This run uses the IHP SG13G2 PDK with a modified .lib file. The gates' delay, capacitance and power values were changed, so the results differ from those of the original IHP SG13G2. The other PDK files (.lef, .gds, wire RC) are unchanged.

--- src/rtl/sample_sequencer_if.sv ---
// Sample sequencer bus: ADC-side inputs plus sequencing/status outputs.
// ovr_cnt exists only when SAMPLE_SEQ_OVR_COUNT_EN is defined.
interface sample_sequencer_if;
  logic        data_valid;
  logic [9:0]  data_in;
  logic        run;
  logic        clr_ovr;
  logic [9:0]  x_out;
  logic        proc_en;
  logic        dac_load;
  logic        busy;
  logic        overrun;
  logic [15:0] sample_cnt;
`ifdef SAMPLE_SEQ_OVR_COUNT_EN
  logic [7:0]  ovr_cnt;

  modport master (
    output data_valid, data_in, run, clr_ovr,
    input  x_out, proc_en, dac_load, busy,
    input  overrun, sample_cnt, ovr_cnt
  );
  modport slave (
    input  data_valid, data_in, run, clr_ovr,
    output x_out, proc_en, dac_load, busy,
    output overrun, sample_cnt, ovr_cnt
  );
`else
  modport master (
    output data_valid, data_in, run, clr_ovr,
    input  x_out, proc_en, dac_load, busy,
    input  overrun, sample_cnt
  );
  modport slave (
    input  data_valid, data_in, run, clr_ovr,
    output x_out, proc_en, dac_load, busy,
    output overrun, sample_cnt
  );
`endif
endinterface

--- src/rtl/sample_sequencer.sv ---
// ADC sample sequencer: capture -> process -> DAC load, with overrun flag.
// Optional SAMPLE_SEQ_OVR_COUNT_EN adds a saturating dropped-edge counter.
module sample_sequencer #(
  parameter logic [9:0]  ADC_OFFSET   = 10'd512,
  parameter int unsigned PROC_LATENCY = 4
) (
  input logic               sysclk,
  input logic               reset,
  sample_sequencer_if.slave bus
);
  localparam logic [1:0] IDLE    = 2'd0;
  localparam logic [1:0] CAPTURE = 2'd1;
  localparam logic [1:0] PROCESS = 2'd2;
  localparam logic [1:0] OUTPUT  = 2'd3;

  localparam logic [3:0] LAT_INIT = 4'(PROC_LATENCY - 1);

  logic [1:0]  state;
  logic [3:0]  lat;
  logic        dv_q;
  logic        armed;
  logic        edge_ev;
  logic        drop;
  logic [9:0]  x_q;
  logic        proc_q;
  logic        dac_q;
  logic        ovr_q;
  logic [15:0] cnt_q;

  // armed stays low after reset until data_valid is seen low,
  // so a level already high at release is not taken as an edge
  assign edge_ev = bus.data_valid & ~dv_q & armed;
  assign drop    = edge_ev & (state != IDLE);

  always_ff @(posedge sysclk or posedge reset) begin
    if (reset) begin
      state  <= IDLE;
      lat    <= 4'd0;
      dv_q   <= 1'b0;
      armed  <= 1'b0;
      x_q    <= 10'd0;
      proc_q <= 1'b0;
      dac_q  <= 1'b0;
      ovr_q  <= 1'b0;
      cnt_q  <= 16'd0;
    end else begin
      dv_q   <= bus.data_valid;
      armed  <= armed | ~bus.data_valid;
      proc_q <= 1'b0;
      dac_q  <= 1'b0;
      unique case (state)
        IDLE: begin
          if (edge_ev && bus.run) begin
            state  <= CAPTURE;
            x_q    <= bus.data_in - ADC_OFFSET;
            proc_q <= 1'b1;
          end
        end
        CAPTURE: begin
          state <= PROCESS;
          lat   <= LAT_INIT;
        end
        PROCESS: begin
          if (lat == 4'd0) begin
            state <= OUTPUT;
            dac_q <= 1'b1;
          end else begin
            lat <= lat - 4'd1;
          end
        end
        OUTPUT: begin
          state <= IDLE;
          cnt_q <= cnt_q + 16'd1;
        end
        default: state <= IDLE;
      endcase
      if (drop)
        ovr_q <= 1'b1;
      else if (bus.clr_ovr)
        ovr_q <= 1'b0;
    end
  end

  assign bus.x_out      = x_q;
  assign bus.proc_en    = proc_q;
  assign bus.dac_load   = dac_q;
  assign bus.busy       = (state != IDLE);
  assign bus.overrun    = ovr_q;
  assign bus.sample_cnt = cnt_q;

`ifdef SAMPLE_SEQ_OVR_COUNT_EN
  logic [7:0] oc_q;

  // a drop in the clearing cycle restarts the count at one
  always_ff @(posedge sysclk or posedge reset) begin
    if (reset)
      oc_q <= 8'd0;
    else if (drop)
      oc_q <= bus.clr_ovr ? 8'd1
            : (oc_q == 8'hFF) ? oc_q : oc_q + 8'd1;
    else if (bus.clr_ovr)
      oc_q <= 8'd0;
  end

  assign bus.ovr_cnt = oc_q;
`endif
endmodule

--- src/flat_wrapper.sv ---
// flat-port wrapper written by rule: the top's interface ports become plain ports
module sample_sequencer_flat 
#(
  parameter logic [9:0]  ADC_OFFSET   = 10'd512,
  parameter int unsigned PROC_LATENCY = 4
)
  (sysclk, reset, bus_data_valid, bus_data_in, bus_run, bus_clr_ovr, bus_x_out, bus_proc_en, bus_dac_load, bus_busy, bus_overrun, bus_sample_cnt);
  sample_sequencer_if bus_i ();
  input logic sysclk;
  input logic reset;
  input wire logic [$bits(bus_i.data_valid)-1:0] bus_data_valid;
  input wire logic [$bits(bus_i.data_in)-1:0] bus_data_in;
  input wire logic [$bits(bus_i.run)-1:0] bus_run;
  input wire logic [$bits(bus_i.clr_ovr)-1:0] bus_clr_ovr;
  output wire logic [$bits(bus_i.x_out)-1:0] bus_x_out;
  output wire logic [$bits(bus_i.proc_en)-1:0] bus_proc_en;
  output wire logic [$bits(bus_i.dac_load)-1:0] bus_dac_load;
  output wire logic [$bits(bus_i.busy)-1:0] bus_busy;
  output wire logic [$bits(bus_i.overrun)-1:0] bus_overrun;
  output wire logic [$bits(bus_i.sample_cnt)-1:0] bus_sample_cnt;
  assign bus_i.data_valid = bus_data_valid;
  assign bus_i.data_in = bus_data_in;
  assign bus_i.run = bus_run;
  assign bus_i.clr_ovr = bus_clr_ovr;
  assign bus_x_out = bus_i.x_out;
  assign bus_proc_en = bus_i.proc_en;
  assign bus_dac_load = bus_i.dac_load;
  assign bus_busy = bus_i.busy;
  assign bus_overrun = bus_i.overrun;
  assign bus_sample_cnt = bus_i.sample_cnt;
  sample_sequencer #(.ADC_OFFSET(ADC_OFFSET), .PROC_LATENCY(PROC_LATENCY)) u_core (.sysclk(sysclk), .reset(reset), .bus(bus_i));
endmodule
--- config.mk ---
export PLATFORM = ihp-sg13g2
export DESIGN_NAME = sample_sequencer_flat
export DESIGN_NICKNAME = d
export VERILOG_FILES = /design/src/rtl/sample_sequencer_if.sv /design/src/rtl/sample_sequencer.sv /design/src/flat_wrapper.sv
export SDC_FILE = /design/constraint.sdc
export NUM_CORES = 1
export LEC_CHECK = 0
export CORE_MARGIN = 30
export CORE_UTILIZATION = 55
export CTS_CLUSTER_DIAMETER = 150
export DETAILED_ROUTE_END_ITERATION = 8
export DONT_BUFFER_PORTS = 1
export LIB_FILES = /design/modified/sg13g2_stdcell_typ_1p20V_25C.lib
export PLACE_DENSITY = 0.86
export SLEW_MARGIN = 20
export SYNTH_ARGS = -nofsm -noshare
export SYNTH_HDL_FRONTEND = slang
export SYNTH_SLANG_ARGS = --single-unit
--- constraint.sdc ---
create_clock -name sysclk -period 4.93 [get_ports sysclk]
set_input_delay 0.493 -clock sysclk [delete_from_list [all_inputs] [get_ports sysclk]]
set_output_delay 0.493 -clock sysclk [all_outputs]
set_load 0.02 [all_outputs]
--- ihp-sg13g2_excerpts/config.mk ---
# Excerpt of ihp-sg13g2/config.mk
# A value set with ?= is a default, which the design's own settings replace.
export DONT_USE_CELLS += \
sg13g2_lgcp_1 \
sg13g2_sighold \
sg13g2_slgcp_1 \
sg13g2_dfrbp_2
export MIN_ROUTING_LAYER    ?= Metal2
export MAX_ROUTING_LAYER    ?= Metal5
--- ihp-sg13g2_excerpts/tech.lef ---
# Excerpt of ihp-sg13g2/lef/sg13g2_tech.lef
LAYER Metal1
  TYPE ROUTING ;
  DIRECTION HORIZONTAL ;
  PITCH 0.42 ;
  WIDTH 0.16 ;
END Metal1
LAYER Metal2
  TYPE ROUTING ;
  DIRECTION VERTICAL ;
  PITCH 0.48 ;
  WIDTH 0.20 ;
END Metal2
LAYER Metal3
  TYPE ROUTING ;
  DIRECTION HORIZONTAL ;
  PITCH 0.42 ;
  WIDTH 0.20 ;
END Metal3
LAYER Metal4
  TYPE ROUTING ;
  DIRECTION VERTICAL ;
  PITCH 0.48 ;
  WIDTH 0.20 ;
END Metal4
LAYER Metal5
  TYPE ROUTING ;
  DIRECTION HORIZONTAL ;
  PITCH 0.42 ;
  WIDTH 0.20 ;
END Metal5
# Excerpt of ihp-sg13g2/lef/sg13g2_stdcell.lef
SITE CoreSite
  CLASS CORE ;
  SIZE 0.48 BY 3.78 ;
END CoreSite
--- ihp-sg13g2_excerpts/setRC.tcl ---
# Excerpt of ihp-sg13g2/setRC.tcl
# Resistance in kohm and capacitance in pF, per um of wire. Final timing uses extracted values instead.
set_layer_rc -layer Metal2 -resistance 2.53519E-03 -capacitance 1.69121E-04
set_layer_rc -layer Metal3 -resistance 1.54329E-03 -capacitance 1.82832E-04
set_layer_rc -layer Metal4 -resistance 6.31424E-04 -capacitance 1.66454E-04
set_layer_rc -layer Metal5 -resistance 6.84051E-04 -capacitance 8.57431E-05
set_wire_rc -signal -resistance 2.07259E-03 -capacitance 1.73072E-04
set_wire_rc -clock -resistance 2.48603E-03 -capacitance 1.44812E-04
--- ihp-sg13g2_excerpts/modified/cells.lib ---
/* modified .lib (not the original values) */
/* An excerpt, not the whole library; the values are the modified ones that the flow read. It holds,
   for a selection of cell families, the type with the most total area after synthesis of run 1. It
   also covers part of the worst setup path after synthesis of run 1. Delay tables are given for
   some arcs of that path, cut to the rows and columns near its slews and loads. Where several
   tables fit an arc's edges, the slowest sets its delay; tables that set no delay on this path are
   left out. The other tables are samples, cut to their first index points. Everything else is left
   out. */
/* /design/modified/sg13g2_stdcell_typ_1p20V_25C.lib (modified) */
library (sg13g2_stdcell_typ_1p20V_25C) {
  delay_model : table_lookup;
  capacitive_load_unit (1,pf);
  leakage_power_unit : "1pW";
  time_unit : "1ns";
  voltage_unit : "1V";
  nom_voltage : 1.2;
  power_lut_template (POWER_7x7ds1) {
    variable_1 : input_transition_time;
    variable_2 : total_output_net_capacitance;
  }
  lu_table_template (TIMING_DELAY_7x7ds1) {
    variable_1 : input_net_transition;
    variable_2 : total_output_net_capacitance;
  }
  power_lut_template (passive_POWER_7x1ds1) {
    variable_1 : input_transition_time;
  }
  cell (sg13g2_a21oi_1) {
    area : 9.072;
    cell_leakage_power : 149.965;
    pin (Y) {
      direction : "output";
      function : "!((A1*A2)+B1)";
      timing () {
        related_pin : "A1";
        timing_sense : negative_unate;
        timing_type : combinational;
        cell_rise (TIMING_DELAY_7x7ds1) {
          index_1 ("0.0186, 0.0966, 0.174");
          index_2 ("0.001, 0.0234, 0.039");
          values ( \
            "0.082562, 0.314517, 0.472975", \
            "0.12786, 0.371645, 0.530849", \
            "0.152656, 0.419676, 0.580906" \
          );
        }
      }
    }
    pin (A1) {
      direction : "input";
      capacitance : 0.00355643;
      rise_capacitance : 0.00352339;
      fall_capacitance : 0.00358947;
    }
    pin (A2) {
      direction : "input";
      capacitance : 0.0035984;
      rise_capacitance : 0.00365307;
      fall_capacitance : 0.00354373;
    }
    pin (B1) {
      direction : "input";
      capacitance : 0.00339638;
      rise_capacitance : 0.00347958;
      fall_capacitance : 0.00331319;
    }
  }
  cell (sg13g2_and2_1) {
    area : 9.072;
    cell_leakage_power : 341.273;
    pin (X) {
      direction : "output";
      function : "(A*B)";
      timing () {
        related_pin : "A";
        timing_sense : positive_unate;
        timing_type : combinational;
        cell_rise (TIMING_DELAY_7x7ds1) {
          index_1 ("0.0186, 0.0966, 0.174");
          index_2 ("0.001, 0.0234");
          values ( \
            "0.103424, 0.210728", \
            "0.15364, 0.262462", \
            "0.186593, 0.296704" \
          );
        }
      }
    }
    pin (A) {
      direction : "input";
      capacitance : 0.00279682;
      rise_capacitance : 0.00279881;
      fall_capacitance : 0.00279481;
    }
    pin (B) {
      direction : "input";
      capacitance : 0.00278973;
      rise_capacitance : 0.00284845;
      fall_capacitance : 0.00273101;
    }
  }
  cell (sg13g2_buf_1) {
    area : 7.2576;
    cell_leakage_power : 167.682;
    pin (X) {
      direction : "output";
      function : "A";
      timing () {
        related_pin : "A";
        timing_sense : positive_unate;
        timing_type : combinational;
        cell_rise (TIMING_DELAY_7x7ds1) {
          index_1 ("0.0186, 0.0966");
          index_2 ("0.001, 0.0234, 0.039");
          values ( \
            "0.0646112, 0.14991, 0.206558", \
            "0.107867, 0.193996, 0.250738" \
          );
        }
      }
    }
    pin (A) {
      direction : "input";
      capacitance : 0.00307821;
      rise_capacitance : 0.00311811;
      fall_capacitance : 0.00303831;
    }
  }
  cell (sg13g2_dfrbpq_1) {
    area : 48.9888;
    cell_leakage_power : 704.512;
    pin (Q) {
      direction : "output";
      function : "IQ";
      timing () {
        related_pin : "CLK";
        timing_sense : non_unate;
        timing_type : rising_edge;
        cell_rise (TIMING_DELAY_7x7ds1) {
          index_1 ("0.0186, 0.0966");
          index_2 ("0.0234, 0.039");
          values ( \
            "0.403232, 0.482067", \
            "0.472658, 0.551704" \
          );
        }
      }
    }
    pin (CLK) {
      direction : "input";
      capacitance : 0.00384986;
      rise_capacitance : 0.0041274;
      fall_capacitance : 0.00352605;
      internal_power () {
        rise_power (passive_POWER_7x1ds1) {
          index_1 ("0.0186, 0.0966");
          values ( \
            "0.0152446, 0.0147115" \
          );
        }
      }
    }
    pin (D) {
      direction : "input";
      capacitance : 0.00197327;
      rise_capacitance : 0.00195925;
      fall_capacitance : 0.00198731;
    }
    pin (RESET_B) {
      direction : "input";
      capacitance : 0.00707046;
      rise_capacitance : 0.00708426;
      fall_capacitance : 0.00705895;
    }
    ff (IQ,IQN) {
      clear : "RESET_B'";
      clocked_on : "CLK";
      next_state : "D";
    }
  }
  cell (sg13g2_inv_1) {
    area : 5.4432;
    cell_leakage_power : 175.779;
    pin (Y) {
      direction : "output";
      function : "!(A)";
      timing () {
        related_pin : "A";
        timing_sense : negative_unate;
        timing_type : combinational;
        cell_rise (TIMING_DELAY_7x7ds1) {
          index_1 ("0.0186, 0.0966, 0.174");
          index_2 ("0.001, 0.0234, 0.039");
          values ( \
            "0.0306414, 0.126496, 0.190924", \
            "0.0593518, 0.189795, 0.25679", \
            "0.0736944, 0.239935, 0.314743" \
          );
        }
      }
    }
    pin (A) {
      direction : "input";
      capacitance : 0.00412913;
      rise_capacitance : 0.00420365;
      fall_capacitance : 0.00405462;
    }
  }
  cell (sg13g2_mux2_1) {
    area : 18.144;
    cell_leakage_power : 408.923;
    pin (X) {
      direction : "output";
      function : "(!S*A0)+(S*A1)";
      timing () {
        related_pin : "A0";
        timing_sense : positive_unate;
        timing_type : combinational;
        cell_rise (TIMING_DELAY_7x7ds1) {
          index_1 ("0.0186, 0.0966");
          index_2 ("0.001, 0.0234, 0.039");
          values ( \
            "0.0909821, 0.172309, 0.223429", \
            "0.13188, 0.213591, 0.264821" \
          );
        }
      }
      internal_power () {
        related_pin : "S";
        rise_power (POWER_7x7ds1) {
          index_1 ("0.0186, 0.0966");
          index_2 ("0.001, 0.0234, 0.039");
          values ( \
            "0.0142505, 0.0148481, 0.0148912", \
            "0.0141071, 0.0146744, 0.0147661" \
          );
        }
      }
    }
    pin (A0) {
      direction : "input";
      capacitance : 0.00289177;
      rise_capacitance : 0.00293593;
      fall_capacitance : 0.0028476;
    }
    pin (A1) {
      direction : "input";
      capacitance : 0.00299999;
      rise_capacitance : 0.00304398;
      fall_capacitance : 0.00295601;
    }
    pin (S) {
      direction : "input";
      capacitance : 0.00525232;
      rise_capacitance : 0.00530045;
      fall_capacitance : 0.00520419;
    }
  }
  cell (sg13g2_nand2_1) {
    area : 7.2576;
    cell_leakage_power : 186.052;
    pin (Y) {
      direction : "output";
      function : "!(A*B)";
    }
    pin (A) {
      direction : "input";
      capacitance : 0.00375171;
      rise_capacitance : 0.00380593;
      fall_capacitance : 0.00369749;
    }
    pin (B) {
      direction : "input";
      capacitance : 0.00387156;
      rise_capacitance : 0.00402484;
      fall_capacitance : 0.00371826;
    }
  }
  cell (sg13g2_nand3_1) {
    area : 9.072;
    pin (Y) {
      direction : "output";
      function : "!(A*B*C)";
      timing () {
        related_pin : "C";
        timing_sense : negative_unate;
        timing_type : combinational;
        cell_fall (TIMING_DELAY_7x7ds1) {
          index_1 ("0.174, 0.3294");
          index_2 ("0.001, 0.0234");
          values ( \
            "0.156826, 0.392787", \
            "0.193501, 0.463824" \
          );
        }
      }
    }
    pin (A) {
      direction : "input";
      capacitance : 0.0037437;
      rise_capacitance : 0.00379046;
      fall_capacitance : 0.00369694;
    }
    pin (B) {
      direction : "input";
      capacitance : 0.00391234;
      rise_capacitance : 0.00404938;
      fall_capacitance : 0.00377529;
    }
    pin (C) {
      direction : "input";
      capacitance : 0.00387292;
      rise_capacitance : 0.00403033;
      fall_capacitance : 0.00371552;
    }
  }
  cell (sg13g2_nand4_1) {
    area : 10.8864;
    pin (Y) {
      direction : "output";
      function : "!(A*B*C*D)";
      timing () {
        related_pin : "C";
        timing_sense : negative_unate;
        timing_type : combinational;
        cell_fall (TIMING_DELAY_7x7ds1) {
          index_1 ("0.0966, 0.174, 0.3294");
          index_2 ("0.0234, 0.039");
          values ( \
            "0.45075, 0.643741", \
            "0.491677, 0.685757", \
            "0.565186, 0.765463" \
          );
        }
      }
    }
    pin (A) {
      direction : "input";
      capacitance : 0.00373234;
      rise_capacitance : 0.00377321;
      fall_capacitance : 0.00369145;
    }
    pin (B) {
      direction : "input";
      capacitance : 0.00391344;
      rise_capacitance : 0.00403907;
      fall_capacitance : 0.0037878;
    }
    pin (C) {
      direction : "input";
      capacitance : 0.00393779;
      rise_capacitance : 0.00407995;
      fall_capacitance : 0.00379564;
    }
    pin (D) {
      direction : "input";
      capacitance : 0.00389914;
      rise_capacitance : 0.00405765;
      fall_capacitance : 0.00374065;
    }
  }
  cell (sg13g2_nor3_1) {
    area : 9.072;
    cell_leakage_power : 238.661;
    pin (Y) {
      direction : "output";
      function : "!(A+B+C)";
    }
    pin (A) {
      direction : "input";
      capacitance : 0.00388416;
      rise_capacitance : 0.00383147;
      fall_capacitance : 0.00393685;
    }
    pin (B) {
      direction : "input";
      capacitance : 0.00389872;
      rise_capacitance : 0.00388632;
      fall_capacitance : 0.00391113;
    }
    pin (C) {
      direction : "input";
      capacitance : 0.0037394;
      rise_capacitance : 0.00383927;
      fall_capacitance : 0.00363953;
    }
  }
  cell (sg13g2_nor4_2) {
    area : 21.7728;
    pin (Y) {
      direction : "output";
      function : "!(A+B+C+D)";
      timing () {
        related_pin : "A";
        timing_sense : negative_unate;
        timing_type : combinational;
        cell_rise (TIMING_DELAY_7x7ds1) {
          index_1 ("0.6408, 1.263, 2.5074");
          index_2 ("0.001, 0.0468");
          values ( \
            "0.25684, 0.665037", \
            "0.287825, 0.776211", \
            "0.319042, 0.937881" \
          );
        }
      }
    }
    pin (A) {
      direction : "input";
      capacitance : 0.00742896;
      rise_capacitance : 0.00734313;
      fall_capacitance : 0.00751477;
    }
    pin (B) {
      direction : "input";
      capacitance : 0.00737514;
      rise_capacitance : 0.00735275;
      fall_capacitance : 0.00739751;
    }
    pin (C) {
      direction : "input";
      capacitance : 0.00731696;
      rise_capacitance : 0.00735319;
      fall_capacitance : 0.00728072;
    }
    pin (D) {
      direction : "input";
      capacitance : 0.00713882;
      rise_capacitance : 0.0073771;
      fall_capacitance : 0.00690055;
    }
  }
  cell (sg13g2_o21ai_1) {
    area : 9.072;
    cell_leakage_power : 327.998;
    pin (Y) {
      direction : "output";
      function : "!((A1+A2)*B1)";
      timing () {
        related_pin : "A1";
        timing_sense : negative_unate;
        timing_type : combinational;
        cell_rise (TIMING_DELAY_7x7ds1) {
          index_1 ("0.0186, 0.0966, 0.174");
          index_2 ("0.001, 0.0234, 0.039");
          values ( \
            "0.112294, 0.375693, 0.556053", \
            "0.160185, 0.430134, 0.610969", \
            "0.191325, 0.476725, 0.658222" \
          );
        }
      }
    }
    pin (A1) {
      direction : "input";
      capacitance : 0.0032704;
      rise_capacitance : 0.00336025;
      fall_capacitance : 0.00318055;
    }
    pin (A2) {
      direction : "input";
      capacitance : 0.00324038;
      rise_capacitance : 0.00342171;
      fall_capacitance : 0.00305905;
    }
    pin (B1) {
      direction : "input";
      capacitance : 0.00311334;
      rise_capacitance : 0.00320063;
      fall_capacitance : 0.00302605;
    }
  }
  cell (sg13g2_or2_2) {
    area : 10.8864;
    cell_leakage_power : 267.309;
    pin (X) {
      direction : "output";
      function : "(A+B)";
      timing () {
        related_pin : "A";
        timing_sense : positive_unate;
        timing_type : combinational;
        cell_rise (TIMING_DELAY_7x7ds1) {
          index_1 ("0.0186, 0.0966, 0.174");
          index_2 ("0.001, 0.0468");
          values ( \
            "0.0772298, 0.160297", \
            "0.125422, 0.20938", \
            "0.158342, 0.244787" \
          );
        }
      }
    }
    pin (A) {
      direction : "input";
      capacitance : 0.00252977;
      rise_capacitance : 0.0025177;
      fall_capacitance : 0.00254185;
    }
    pin (B) {
      direction : "input";
      capacitance : 0.00235214;
      rise_capacitance : 0.00240611;
      fall_capacitance : 0.00229816;
    }
  }
  cell (sg13g2_xnor2_1) {
    area : 14.5152;
    cell_leakage_power : 498.604;
    pin (Y) {
      direction : "output";
      function : "!(A^B)";
      timing () {
        related_pin : "B";
        timing_sense : positive_unate;
        timing_type : combinational;
        when : "A";
        cell_fall (TIMING_DELAY_7x7ds1) {
          index_1 ("0.0966, 0.174, 0.3294, 0.6408");
          index_2 ("0.001, 0.0234");
          values ( \
            "0.179847, 0.341884", \
            "0.215814, 0.379853", \
            "0.26738, 0.435984", \
            "0.337212, 0.512751" \
          );
        }
      }
      internal_power () {
        related_pin : "B";
        rise_power (POWER_7x7ds1) {
          index_1 ("0.0186, 0.0966, 0.174");
          index_2 ("0.001, 0.0234");
          values ( \
            "0.00795466, 0.0079216", \
            "0.00761747, 0.00777512", \
            "0.00762305, 0.00778906" \
          );
        }
      }
    }
    pin (A) {
      direction : "input";
      capacitance : 0.00713967;
      rise_capacitance : 0.00718182;
      fall_capacitance : 0.00709752;
    }
    pin (B) {
      direction : "input";
      capacitance : 0.00646215;
      rise_capacitance : 0.0064892;
      fall_capacitance : 0.0064351;
    }
  }
}
# results with the modified .lib
* Word level (Yosys, flattened, before mapping)
Cells that the tools add are included.
Word-level totals: register bits 37, input bits 15, output and inout bits 30, word-level logic and storage cells 44
Cells by class: add/subtract/negate cells 3, eq/ne operators 6, muxes and demuxes 11, bitwise gates (word level) 6, reductions and logical operators 9
Operators by type and width (number):
- adder 16 x 1 -> 16 bit, second input constant | 1
- subtractor 10 bit, second input constant | 1
- case mux 2 bit (4 select lines) | 1
- case mux 4 bit (2 select lines) | 1
- 2-to-1 mux 1 bit | 6
- AND reduction 2 bit | 3
- nonzero test 2 bit | 3
- equality test 2 bit, second input constant | 2
- logical NOT 4 bit | 1
- 2-to-1 mux 2 bit | 2
- 2-to-1 mux 4 bit | 1
- inequality test 2 x 1 -> 1 bit, second input constant | 2
- subtractor 4 x 1 -> 4 bit, second input constant | 1
- bitwise AND 1 bit | 3
- equality test 2 x 1 -> 1 bit, second input constant | 1
- logical NOT 2 bit | 1
- inequality test 2 bit, second input constant | 1
- inverter 1 bit | 2
- logical AND 1 bit | 1
- bitwise OR 1 bit | 1

* Depth between registers and ports, before layout
Gate-level depths: netlist of run 1.
depth after elaboration 6, depth in mapped cells 4, mapped depth without buffers 4

* Worst setup path before layout of run 1
Ideal clock, no wire load.
path type register -> register, start reg u_core.state[0], end reg u_core.cnt_q[12] (netlist: u_core.bus.sample_cnt[12]), library setup time 0.265 ns, arrival time 2.008 ns, data required time 4.665 ns, slack 2.657 ns, cell stages (with the launch flop) 5, buffers on the path 0, clock period less this slack 2.273 ns, cell sequence dfrbpq_1 -> nand4_1 -> nor4_2 -> nand3_1 -> xnor2_1
On the way: word-level cells in the longest chain between the ends 1
Ends and longest elaborated chain:
- start: declaration | RTL line sample_sequencer.sv:18 | logic [1:0] state;
- start signal: assignment | RTL line sample_sequencer.sv:37 | state <= IDLE;
- start signal: assignment | RTL line sample_sequencer.sv:54 | state <= CAPTURE;
- start signal: assignment | RTL line sample_sequencer.sv:60 | state <= PROCESS;
- equality test 2 bit | RTL line sample_sequencer.sv:51 | unique case (state)
- end signal: assignment | RTL line sample_sequencer.sv:73 | cnt_q <= cnt_q + 16'd1;
- end: declaration | RTL line sample_sequencer.sv:28 | logic [15:0] cnt_q;
Every way passes these cells. A chain may end at the register's enable or synchronous reset.

* Worst setup path in the final report of run 1
start reg u_core.cnt_q[0] (netlist: u_core.bus.sample_cnt[0]), end reg u_core.cnt_q[12] (netlist: u_core.bus.sample_cnt[12])
On the way: word-level cells in the longest chain between the ends 1
Ends and longest elaborated chain (RTL line):
- adder 16 x 1 -> 16 bit | sample_sequencer.sv:73
Every way passes these cells.

* Cells and area after synthesis of run 1, for the excerpt's cell types
Cells by type:
- dfrbpq_1 | number 37, area of all instances 1812.6 sq um
- mux2_1 | number 9, area of all instances 163.3 sq um
- xnor2_1 | number 11, area of all instances 159.7 sq um
- nand2_1 | number 12, area of all instances 87.1 sq um
- nand3_1 | number 5, area of all instances 45.4 sq um
- nor3_1 | number 5, area of all instances 45.4 sq um
- o21ai_1 | number 5, area of all instances 45.4 sq um
- nand4_1 | number 4, area of all instances 43.5 sq um
- nor4_2 | number 2, area of all instances 43.5 sq um
- inv_1 | number 5, area of all instances 27.2 sq um
- a21oi_1 | number 2, area of all instances 18.1 sq um
- or2_2 | number 1, area of all instances 10.9 sq um
- and2_1 | number 1, area of all instances 9.1 sq um
- buf_1 | number 1, area of all instances 7.3 sq um
- types not in the excerpt (8) | number 21, area of all instances 219.5 sq um
- total | number 121, area of all instances 2737.9 sq um

* Worst setup path after synthesis of run 1, arc by arc
Ideal clock, no wire load.
Launch: path type register -> register, clock arrival at the launching flip-flop 0.0000 ns
Arc by arc:
- dfrbpq_1 | arc CLK->Q, transitions rise->rise, input slew 0.0000 ns, load 0.0348 pF, arc delay 0.4444 ns
- nand4_1 | arc C->Y, transitions rise->fall, input slew 0.2710 ns, load 0.0366 pF, arc delay 0.7053 ns
- nor4_2 | arc A->Y, transitions fall->rise, input slew 0.6885 ns, load 0.0147 pF, arc delay 0.3830 ns
- nand3_1 | arc C->Y, transitions rise->fall, input slew 0.2875 ns, load 0.0064 pF, arc delay 0.2470 ns
- xnor2_1 | arc B->Y, transitions fall->fall, input slew 0.1913 ns, load 0.0020 pF, arc delay 0.2288 ns
At the end point: arrival time 2.0084 ns, data required time 4.6650 ns, slack 2.6566 ns

# results with the modified .lib
==> run summary, run 1 <==
Cell accounting for the most synthesized area = dfrbpq_1
Clock Skews = 0.00760 ns
First-pass GRT wire length = 6910 µm
Delay-heaviest family, CP = simple AND/OR/NAND/NOR gates
DRC marker count from the first detailed-route iteration = 47
Slew Limit Headroom = 69.3%
Routed vias = 921
Worst vdd ir = 1590 µV
Max_cap viols = 0
Boundary Pins = 45
Top cell type's share of synthesized area = 66.2%
CP bufs+invs = 0
Commonest non-fill, non-tap cell in the layout = dfrbpq_1
Die Height = 131 µm
Core Footprint = 4770 µm²
Full die area = 17,000 µm²
Post-cts resize count = 0
Nets@finish = 153
Worst Path Arrival = 2.61 ns
Drt total wl = 4610 µm
Setup TNS = 0 ns
Seq/Total Area, Yosys = 66.2%
Gpl congestion = 0.518
Max-fanout violation count = 0
Mapped Area = 2740 µm²
P_leak = 249 nW
Worst endpoint required time = 4.99 ns
Final HPWL DP = 3810 µm
Synth Warn # = 1
Setup Buffers After CTS = 0
WS Path Type = reg -> reg
Slowest stage cell, crit path = nand4_1
Status = finished, final reports clean
DR vias/cell = 6.63
F_max = 392 MHz
Count of pins over their slew limit = 0
Antenna-violating nets left = 0
Critical path endpoint category = register
Most frequent cells in the layout = dfrbpq_1 (37), nand2_1 (12), xnor2_1 (11)
Syn Area/Cell = 22.6 µm²
GRT Total Usage = 3.83%
CTS buffer count = 9
Synth unique cells = 22
Post-DR wirelength/cell = 33.1 µm
Layout area overhead = 6.96%
Drt pass-1 iters = 4
PD cells = 378 nW/µm²
Startpoint Class = register
Gate Count Post-Synth = 121
GRT overflow = 0
# hold bufs at CTS = 0
Fill cells = 221
Number of global-route vias before repair = 898
Crit path time final = 2.55 ns
Max incr delay on CP = 0.80 ns
Largest net degree at the start of global routing = 9
Final Hold Viols = 0
Fin crit share = 51.8%
Worst slew pin tran = 0.770 ns
ANT cells = 0
Die W = 131 µm
Register bit total from synthesis = 37
Net Count, Synth = 136
Tot Pwr = 1.11 mW
CTS tree = built
H-tree depth = 3
N_taps = 0
Starting Density = 57.4%
Final setup fails = 0
Latest clock arrival within the worst-skew pair = 0.31 ns
Hold crit path type = in -> reg
CTS Buffer Depth = 2
Row cnt = 18
CP Cell Sequence = nand4_1, nor4_2, nand3_1, xnor2_1
Highest fanout seen on the critical path = 6
Top cells by area, synth = dfrbpq_1 (66%), mux2_1 (6.0%), xnor2_1 (5.8%)
Clock slew at reported path FFs = 0.06 ns
Unrepaired setup endpoints after global routing = no
DRC viols = 0
Port Buffer Count = 0
Antenna violations before repair = 0
Clk sinks = 37
Layout cell share with drive strength beyond 1 = 9.35%
Root Driver = buf_4
==> per-stage QoR <==
step                      hold slack, ns  worst slack [ns]  instance area, µm²  cells  utilization (%)
after detailed placement           0.527              2.38                2780    127             58.3
after global routing               0.180              2.20                2930    139             61.4
final                              0.214              2.38                2930    139             61.4
after floorplan                    0.500              2.52                2740    121                -
after global placement             0.523              2.44                2780    127             58.3
after CTS                          0.202              2.35                2930    139             61.4
==> area by class of cell <==
class / instances / area, µm² / share of cell area, %
clock buffer: 9 / 131 / 4.46
clock inverter: 3 / 16.3 / 0.558
inverter: 5 / 27.2 / 0.929
multi-input combinational: 78 / 891 / 30.4
sequential: 37 / 1810 / 61.9
timing repair buffer: 7 / 50.8 / 1.73
==> Yosys cell counts, drive strengths merged <==
cell and instances:
a21oi 2, dfrbpq 37, mux2 9, inv 5
buf 1, xor2 5, nor4 3, nand3b 2
and2 1, nand3 5, xnor2 11, nand4 4
nand2b 4, nand2 12, o21ai 5, a22oi 1
nor3 5, or2 2, nor2 7
==> metal layers <==
layer	vias to the layer above	wire length (µm)	global-route usage, %
Metal1	477	-	-
Metal4	0	101	0
Metal2	425	3020	12.0
Metal5	-	0	0
Metal3	19	1480	4.24
==> cell families (layout without fill, tap and decap cells) <==
| group | after synthesis | in the layout | synth area share [%] |
|---|---|---|---|
| compound gates | 8 | 8 | 2.72 |
| xor+xnor | 16 | 16 | 8.48 |
| flops | 37 | 37 | 66.2 |
| buf+inv | 6 | 24 | 1.26 |
| simple gates | 45 | 45 | 15.4 |
| mux | 9 | 9 | 5.96 |
==> flip-flops by register name, indices dropped and copies added (netlist names) <==
register / count
u_core.dv_q: 1
u_core.bus.x_out: 10
u_core.bus.dac_load: 1
u_core.lat: 4
u_core.bus.sample_cnt: 16
u_core.bus.overrun: 1
u_core.bus.proc_en: 1
u_core.armed: 1
u_core.state: 2
==> path summary, 6_finish.rpt <==
path	start	endpoint	slack, ns	depth (start not counted)
hold reg to reg	u_core.armed$_DFF_PP0_	u_core.armed$_DFF_PP0_	0.55	1
setup / recovery	u_core.bus.sample_cnt[0]$_DFFE_PP0P_	u_core.bus.sample_cnt[12]$_DFFE_PP0P_	2.38	4
setup reg to reg	u_core.bus.sample_cnt[0]$_DFFE_PP0P_	u_core.bus.sample_cnt[12]$_DFFE_PP0P_	2.38	4
max in group asynchronous	reset	u_core.lat[2]$_DFFE_PP0P_	3.29	3
hold / removal	bus_data_valid	u_core.dv_q$_DFF_PP0_	0.21	0
min in group asynchronous	reset	u_core.bus.x_out[0]$_DFFE_PP0P_	0.74	1
==> worst reg2reg max path: cells and delay by family (launching register included) <==
kind             cells  stage delay, ns
XOR/XNOR             1            0.25
AND/OR/NAND/NOR      3            1.51
flip-flops           1            0.54
==> where the power goes <==
group / switching [mW] / internal [mW] / total, mW
clock: 0.0793 / 0.105 / 0.185
sequential: 0.0905 / 0.707 / 0.798
combinational: 0.0547 / 0.0700 / 0.125
total: 0.225 / 0.883 / 1.11
No activity file was read; power rests on OpenSTA's default activity.
==> inputs of run 2 (changes only) <==
- CORE_UTILIZATION: 55 -> 54
- PLACE_DENSITY: 0.86 -> 0.87
- clock period: 4.93 -> 2.2 ns (I/O delays scaled with it)
# results with the modified .lib
==> run 2 against run 1 <==
Largest cell class unchanged. Critical endpoint is now u_core.bus.sample_cnt[7]$_DFFE_PP0P_. Final cell count grew 14%. Critical path type unchanged. Maximum frequency grew 24%. Total power grew 130%.
==> run summary, run 2 (synthesis results as in run 1) <==
Status = finished, final reports clean
Worst hold margin = 0.0333 ns (-0.180 ns)
Routed vias = 950 (+3.1%)
WS Path Type = reg -> reg
CTS tree = built
Gpl congestion = 0.496 (-4.3%)
Worst Path Arrival = 2.07 ns (-0.54 ns)
Max_cap viols = 0 (unchanged)
Final setup fails = 0 (unchanged)
GRT Total Usage = 4.12% (+0.29 points)
CTS Buffer Depth = 2 (unchanged)
Root Driver = buf_4
N_taps = 0 (unchanged)
Pre-CTS setup slack = 0.119 ns (-2.26 ns)
Highest fanout seen on the critical path = 6 (unchanged)
First-pass GRT wire length = 7550 µm (+9.2%)
Full die area = 17,200 µm² (+1.0%)
Tot Pwr = 2.56 mW (+130%)
Nets@finish = 168 (+9.8%)
Starting Density = 57.0% (-0.39 points)
Clock Skews = 0.00464 ns (-0.00296 ns)
Hold crit path type = in -> reg
Final HPWL DP = 4070 µm (+7.0%)
Max-fanout violation count = 0 (unchanged)
Slew Limit Headroom = 78.1% (+8.8 points)
Grt Metal3 use = 5.54% (+1.3 points)
Non-Filler Instances = 158 (+14%)
Final Util = 64.8% (+3.4 points)
Boundary Pins = 45 (unchanged)
Number of flip-flops in the largest register = 16 (unchanged)
Layout area overhead = 13.7%
GRT overflow = 0 (unchanged)
Design Area, Final = 3110 µm² (+6.3%)
Setup Buffers After CTS = 0 (unchanged)
Clock slew at reported path FFs = 0.06 ns (about the same)
Worst endpoint required time = 2.21 ns (-2.78 ns)
Drt total wl = 5060 µm (+9.8%)
PD cells = 823 nW/µm² (+120%)
Worst vdd ir = 7540 µV (+370%)
Placement Cell Area = 2900 µm² (+4.3%)
DR vias/cell = 6.01 (-9.3%)
Largest net degree at the start of global routing = 9 (unchanged)
CTS buffer count = 9 (unchanged)
Layout cell share with drive strength beyond 1 = 12.7% (+3.3 points)
H-tree depth = 3 (unchanged)
DRC marker count from the first detailed-route iteration = 39 (-17%)
Count of pins over their slew limit = 0 (unchanged)
GR Util Metal2 = 11.6% (-0.37 points)
ANT cells = 0 (unchanged)
Die Height = 131 µm (+0.50%)
Die W = 131 µm (+0.50%)
Crit path time final = 2.05 ns (-0.497 ns)
Inst Count DP = 140 (+10%)
Routing usage on Metal4 = 0% (unchanged)
Most frequent cells in the layout = dfrbpq_1 (33), buf_1 (21), nand2_1 (12)
Latest clock arrival within the worst-skew pair = 0.33 ns (+0.02 ns)
Post-DR wirelength/cell = 32.0 µm (-3.4%)
Fin crit share = 93.4% (+42 points)
Core Footprint = 4800 µm² (+0.68%)
Commonest non-fill, non-tap cell in the layout = dfrbpq_1
Port Buffer Count = 0 (unchanged)
Setup TNS = 0 ns (unchanged)
Drt pass-1 iters = 4 (unchanged)
Unrepaired setup endpoints after global routing = no
Final Hold Viols = 0 (unchanged)
Fill cells = 219 (-0.90%)
Antenna-violating nets left = 0 (unchanged)
Critical path endpoint category = register
Worst slew pin tran = 0.549 ns (-0.221 ns)
Row cnt = 18 (unchanged)
F_max = 487 MHz (+24%)
Antenna violations before repair = 0 (unchanged)
Busiest grt layer = Metal2
DRC viols = 0 (unchanged)
P_leak = 231 nW (-6.9%)
Number of global-route vias before repair = 979 (+9.0%)
Setup slack after layout = 0.145 ns (-2.23 ns)
Startpoint Class = register
Clk sinks = 37 (unchanged)
run 2: path summary, 6_finish.rpt:
| kind | depth (start not counted) | end | slack, ns | start |
|---|---|---|---|---|
| max | 5 | u_core.bus.sample_cnt[7]$_DFFE_PP0P_ | 0.15 | u_core.bus.sample_cnt[1]$_DFFE_PP0P_ |
| min | 1 | u_core.bus.overrun$_DFFE_PP0P_ | 0.03 | bus_clr_ovr |
| max reg2reg | 5 | u_core.bus.sample_cnt[7]$_DFFE_PP0P_ | 0.15 | u_core.bus.sample_cnt[1]$_DFFE_PP0P_ |
| min reg2reg | 1 | u_core.armed$_DFF_PP0_ | 0.58 | u_core.armed$_DFF_PP0_ |
| max in group asynchronous | 3 | u_core.bus.x_out[4]$_DFFE_PP0P_ | 1.12 | reset |
| min in group asynchronous | 1 | u_core.bus.sample_cnt[13]$_DFFE_PP0P_ | 0.51 | reset |
run 2: per-layer routing:
metal   part of all wire (%)  vias to the layer above  wire length [µm]
Metal4                  0.20                        0                10
Metal5                     0                        -                 0
Metal3                    36                        8              1800
Metal1                     -                      512                 -
Metal2                    64                      430              3250
run 2: final cells by class:
cell class	instances	area, µm²	share of cell area, %
Clock inverter	3	16.3	0.525
Timing Repair Buffer	22	198	6.36
Inverter	5	27.2	0.875
Sequential cell	37	1820	58.5
Clock buffer	13	160	5.13
Multi-Input combinational cell	78	891	28.6
run 2: report_power, final:
part | switching [mW] | internal [mW] | total, mW
logic | 0.149 | 0.174 | 0.323
clock network | 0.198 | 0.267 | 0.465
registers | 0.181 | 1.59 | 1.77
total | 0.527 | 2.03 | 2.56
run 2: timing repair:
item | in CTS | in global routing
hold buffers | 1 | 1
endpoints found under the hold margin | 1 | 1
resized for setup | 0 | 1
endpoints found under the setup margin | 0 | 1
run 2: critical path: stages (launching register included):
cell and delay (ns):
dfrbpq_2 0.45, nand4_1 0.21, buf_1 0.26, nor2_2 0.20
nand4_1 0.32, xnor2_1 0.29
==> inputs of run 3 (changes only) <==
- RECOVER_POWER: not set -> 100
# results with the modified .lib
==> run 3 against run 2 <==
Via count increased by 0.63%. Combinational power is 2% lower. Wire length hardly changed. Flip-flop and latch count unchanged. Non-clock buffer count stayed put. Die area unchanged. Setup slack hardly changed. Worst hold slack about the same. Register-to-register slack is essentially flat. Design area is 0.76% lower. Critical path type unchanged. Highest routed layer unchanged.
==> run summary, run 3 (synthesis results as in run 1) <==
Status = finished, final reports clean
Drt total wl = 5060 µm (about the same)
Hold crit path type = in -> reg
Reg area = 1820 µm² (about the same)
Pint = 2.02 mW (-0.53%)
Design Area, Final = 3090 µm² (-0.76%)
Boundary Pins = 45 (unchanged)
Layout cell share with drive strength beyond 1 = 9.49% (-3.2 points)
Post-DR wirelength/cell = 32.0 µm (about the same)
Switch share = 20.6% (+0.044 points)
Combinational Power Share = 12.3% (-0.3 points)
Clock slew at reported path FFs = 0.06 ns (about the same)
Max_cap viols = 0 (unchanged)
Nets@finish = 168 (unchanged)
CTS buffer count = 9 (unchanged)
DR vias/cell = 6.05 (+0.63%)
Final Hold Viols = 0 (unchanged)
Worst Path Arrival = 2.06 ns (about the same)
WS Path Type = reg -> reg
Row cnt = 18 (unchanged)
DRC marker count from the first detailed-route iteration = 45 (+15%)
Count of pins over their slew limit = 0 (unchanged)
F_max = 487 MHz (about the same)
Full die area = 17,200 µm² (unchanged)
Area occupied by multi-input gates = 889 µm² (-0.20%)
Antenna violations before repair = 0 (unchanged)
Reg power frac = 69.5% (+0.3 points)
Clock Skews = 0.00461 ns (-0.0000335 ns)
Antenna-violating nets left = 0 (unchanged)
Max-fanout violation count = 0 (unchanged)
Drt pass-1 iters = 4 (unchanged)
Slew Limit Headroom = 82.9% (+4.8 points)
Die W = 131 µm (unchanged)
Setup Buffers After CTS = 0 (unchanged)
Final Util = 64.3% (-0.49 points)
Final setup fails = 0 (unchanged)
Core Footprint = 4800 µm² (unchanged)
Clock network power share = 18.2% (about the same)
Die Height = 131 µm (unchanged)
Crit path time final = 2.05 ns (-0.000203 ns)
Routed vias = 956 (+0.63%)
Largest net degree at the start of global routing = 9 (unchanged)
Worst slew pin tran = 0.429 ns (-0.120 ns)
Gpl congestion = 0.496 (unchanged)
Sw power = 0.526 mW (-0.26%)
DRC viols = 0 (unchanged)
Starting Density = 57.0% (unchanged)
Tot Pwr = 2.55 mW (-0.47%)
First-pass GRT wire length = 7550 µm (unchanged)
CTS tree = built
GRT Total Usage = 4.12% (unchanged)
Worst endpoint required time = 2.21 ns (about the same)
ANT cells = 0 (unchanged)
Clk sinks = 37 (unchanged)
GRT overflow = 0 (unchanged)
Number of flip-flops in the largest register = 16 (unchanged)
H-tree depth = 3 (unchanged)
Root Driver = buf_4
Commonest non-fill, non-tap cell in the layout = dfrbpq_1
Unrepaired setup endpoints after global routing = no
P_leak = 234 nW (+1.0%)
Highest fanout seen on the critical path = 6 (unchanged)
Critical path endpoint category = register
Latest clock arrival within the worst-skew pair = 0.33 ns (about the same)
N_taps = 0 (unchanged)
Number of global-route vias before repair = 979 (unchanged)
Layout area overhead = 12.8%
PD cells = 826 nW/µm² (+0.29%)
Fin crit share = 93.4% (about the same)
Worst vdd ir = 8350 µV (+11%)
Setup TNS = 0 ns (unchanged)
CTS Buffer Depth = 2 (unchanged)
Startpoint Class = register
Placement Cell Area = 2900 µm² (unchanged)
Port Buffer Count = 0 (unchanged)
Final HPWL DP = 4070 µm (unchanged)
Fill cells = 219 (unchanged)
Most frequent cells in the layout = dfrbpq_1 (34), buf_1 (24), nand2_1 (12)
[run 3: cell count changes in the layout (fill, tap and decap cells not counted)]
cell,delta
buf_1,+3
buf_2,-2
buf_8,-1
dfrbpq_1,+1
dfrbpq_2,-1
or2_1,+1
or2_2,-1
[run 3: critical path: stages (launching register included)]
cell      delay [ns]
dfrbpq_2        0.45
nand4_1         0.21
buf_1           0.26
nor2_2          0.20
nand4_1         0.32
xnor2_1         0.29
[run 3: power by group through the flow]
stage	Sequential [mW]	Clock [mW]	Combinational, mW
4_1_cts	1.78	0.472	0.327
2_1_floorplan	1.78	0	0.229
3_5_place_dp	1.80	0	0.321
5_1_grt	1.79	0.496	0.343
3_3_place_gp	1.79	0	0.314
6_report	1.77	0.464	0.315
[run 3: cell type report]
class                      count  area share, %
clock buffer                  13           5.17
clock inverter                 3          0.529
inverter                       5          0.881
multi-input combinational     78           28.8
sequential                    37           58.9
timing repair buffer          22           5.76
[run 3: what timing repair did]
action	4_1_cts	5_1_grt
setup endpoints to repair	0	1
endpoints found under the hold margin	1	1
gates resized for setup	0	1
hold buffers	1	1
[run 3: path summary, 6_finish.rpt]
path	startpoint	to	slack, ns	cells after the start
worst max register to register	u_core.bus.sample_cnt[1]$_DFFE_PP0P_	u_core.bus.sample_cnt[7]$_DFFE_PP0P_	0.15	5
min in group asynchronous	reset	u_core.bus.sample_cnt[13]$_DFFE_PP0P_	0.51	1
worst min register to register	u_core.armed$_DFF_PP0_	u_core.armed$_DFF_PP0_	0.57	1
worst max-delay path	u_core.bus.sample_cnt[1]$_DFFE_PP0P_	u_core.bus.sample_cnt[7]$_DFFE_PP0P_	0.15	5
worst min-delay path	bus_clr_ovr	u_core.bus.overrun$_DFFE_PP0P_	0.03	1
max in group asynchronous	reset	u_core.bus.sample_cnt[0]$_DFFE_PP0P_	0.94	3
[run 3: per-layer routing]
metal	share of wire (%)	vias up	global-route usage (%)	wire length, µm
Metal4	0.61	0	0	31
Metal5	0	-	0	0
Metal1	-	512	-	-
Metal2	63	429	11.6	3200
Metal3	36	15	5.54	1830
[run 3: per-stage QoR]
stage / setup WS, ns / cells / hold slack (ns)
floorplan: 0.0378 / 121 / 0.279
CTS: 0.0727 / 157 / 0.0156
finish: 0.146 / 158 / 0.0337
detailed placement: 0.119 / 140 / 0.280
global route: 0.0517 / 158 / 0.0272
global placement: 0.273 / 140 / 0.280
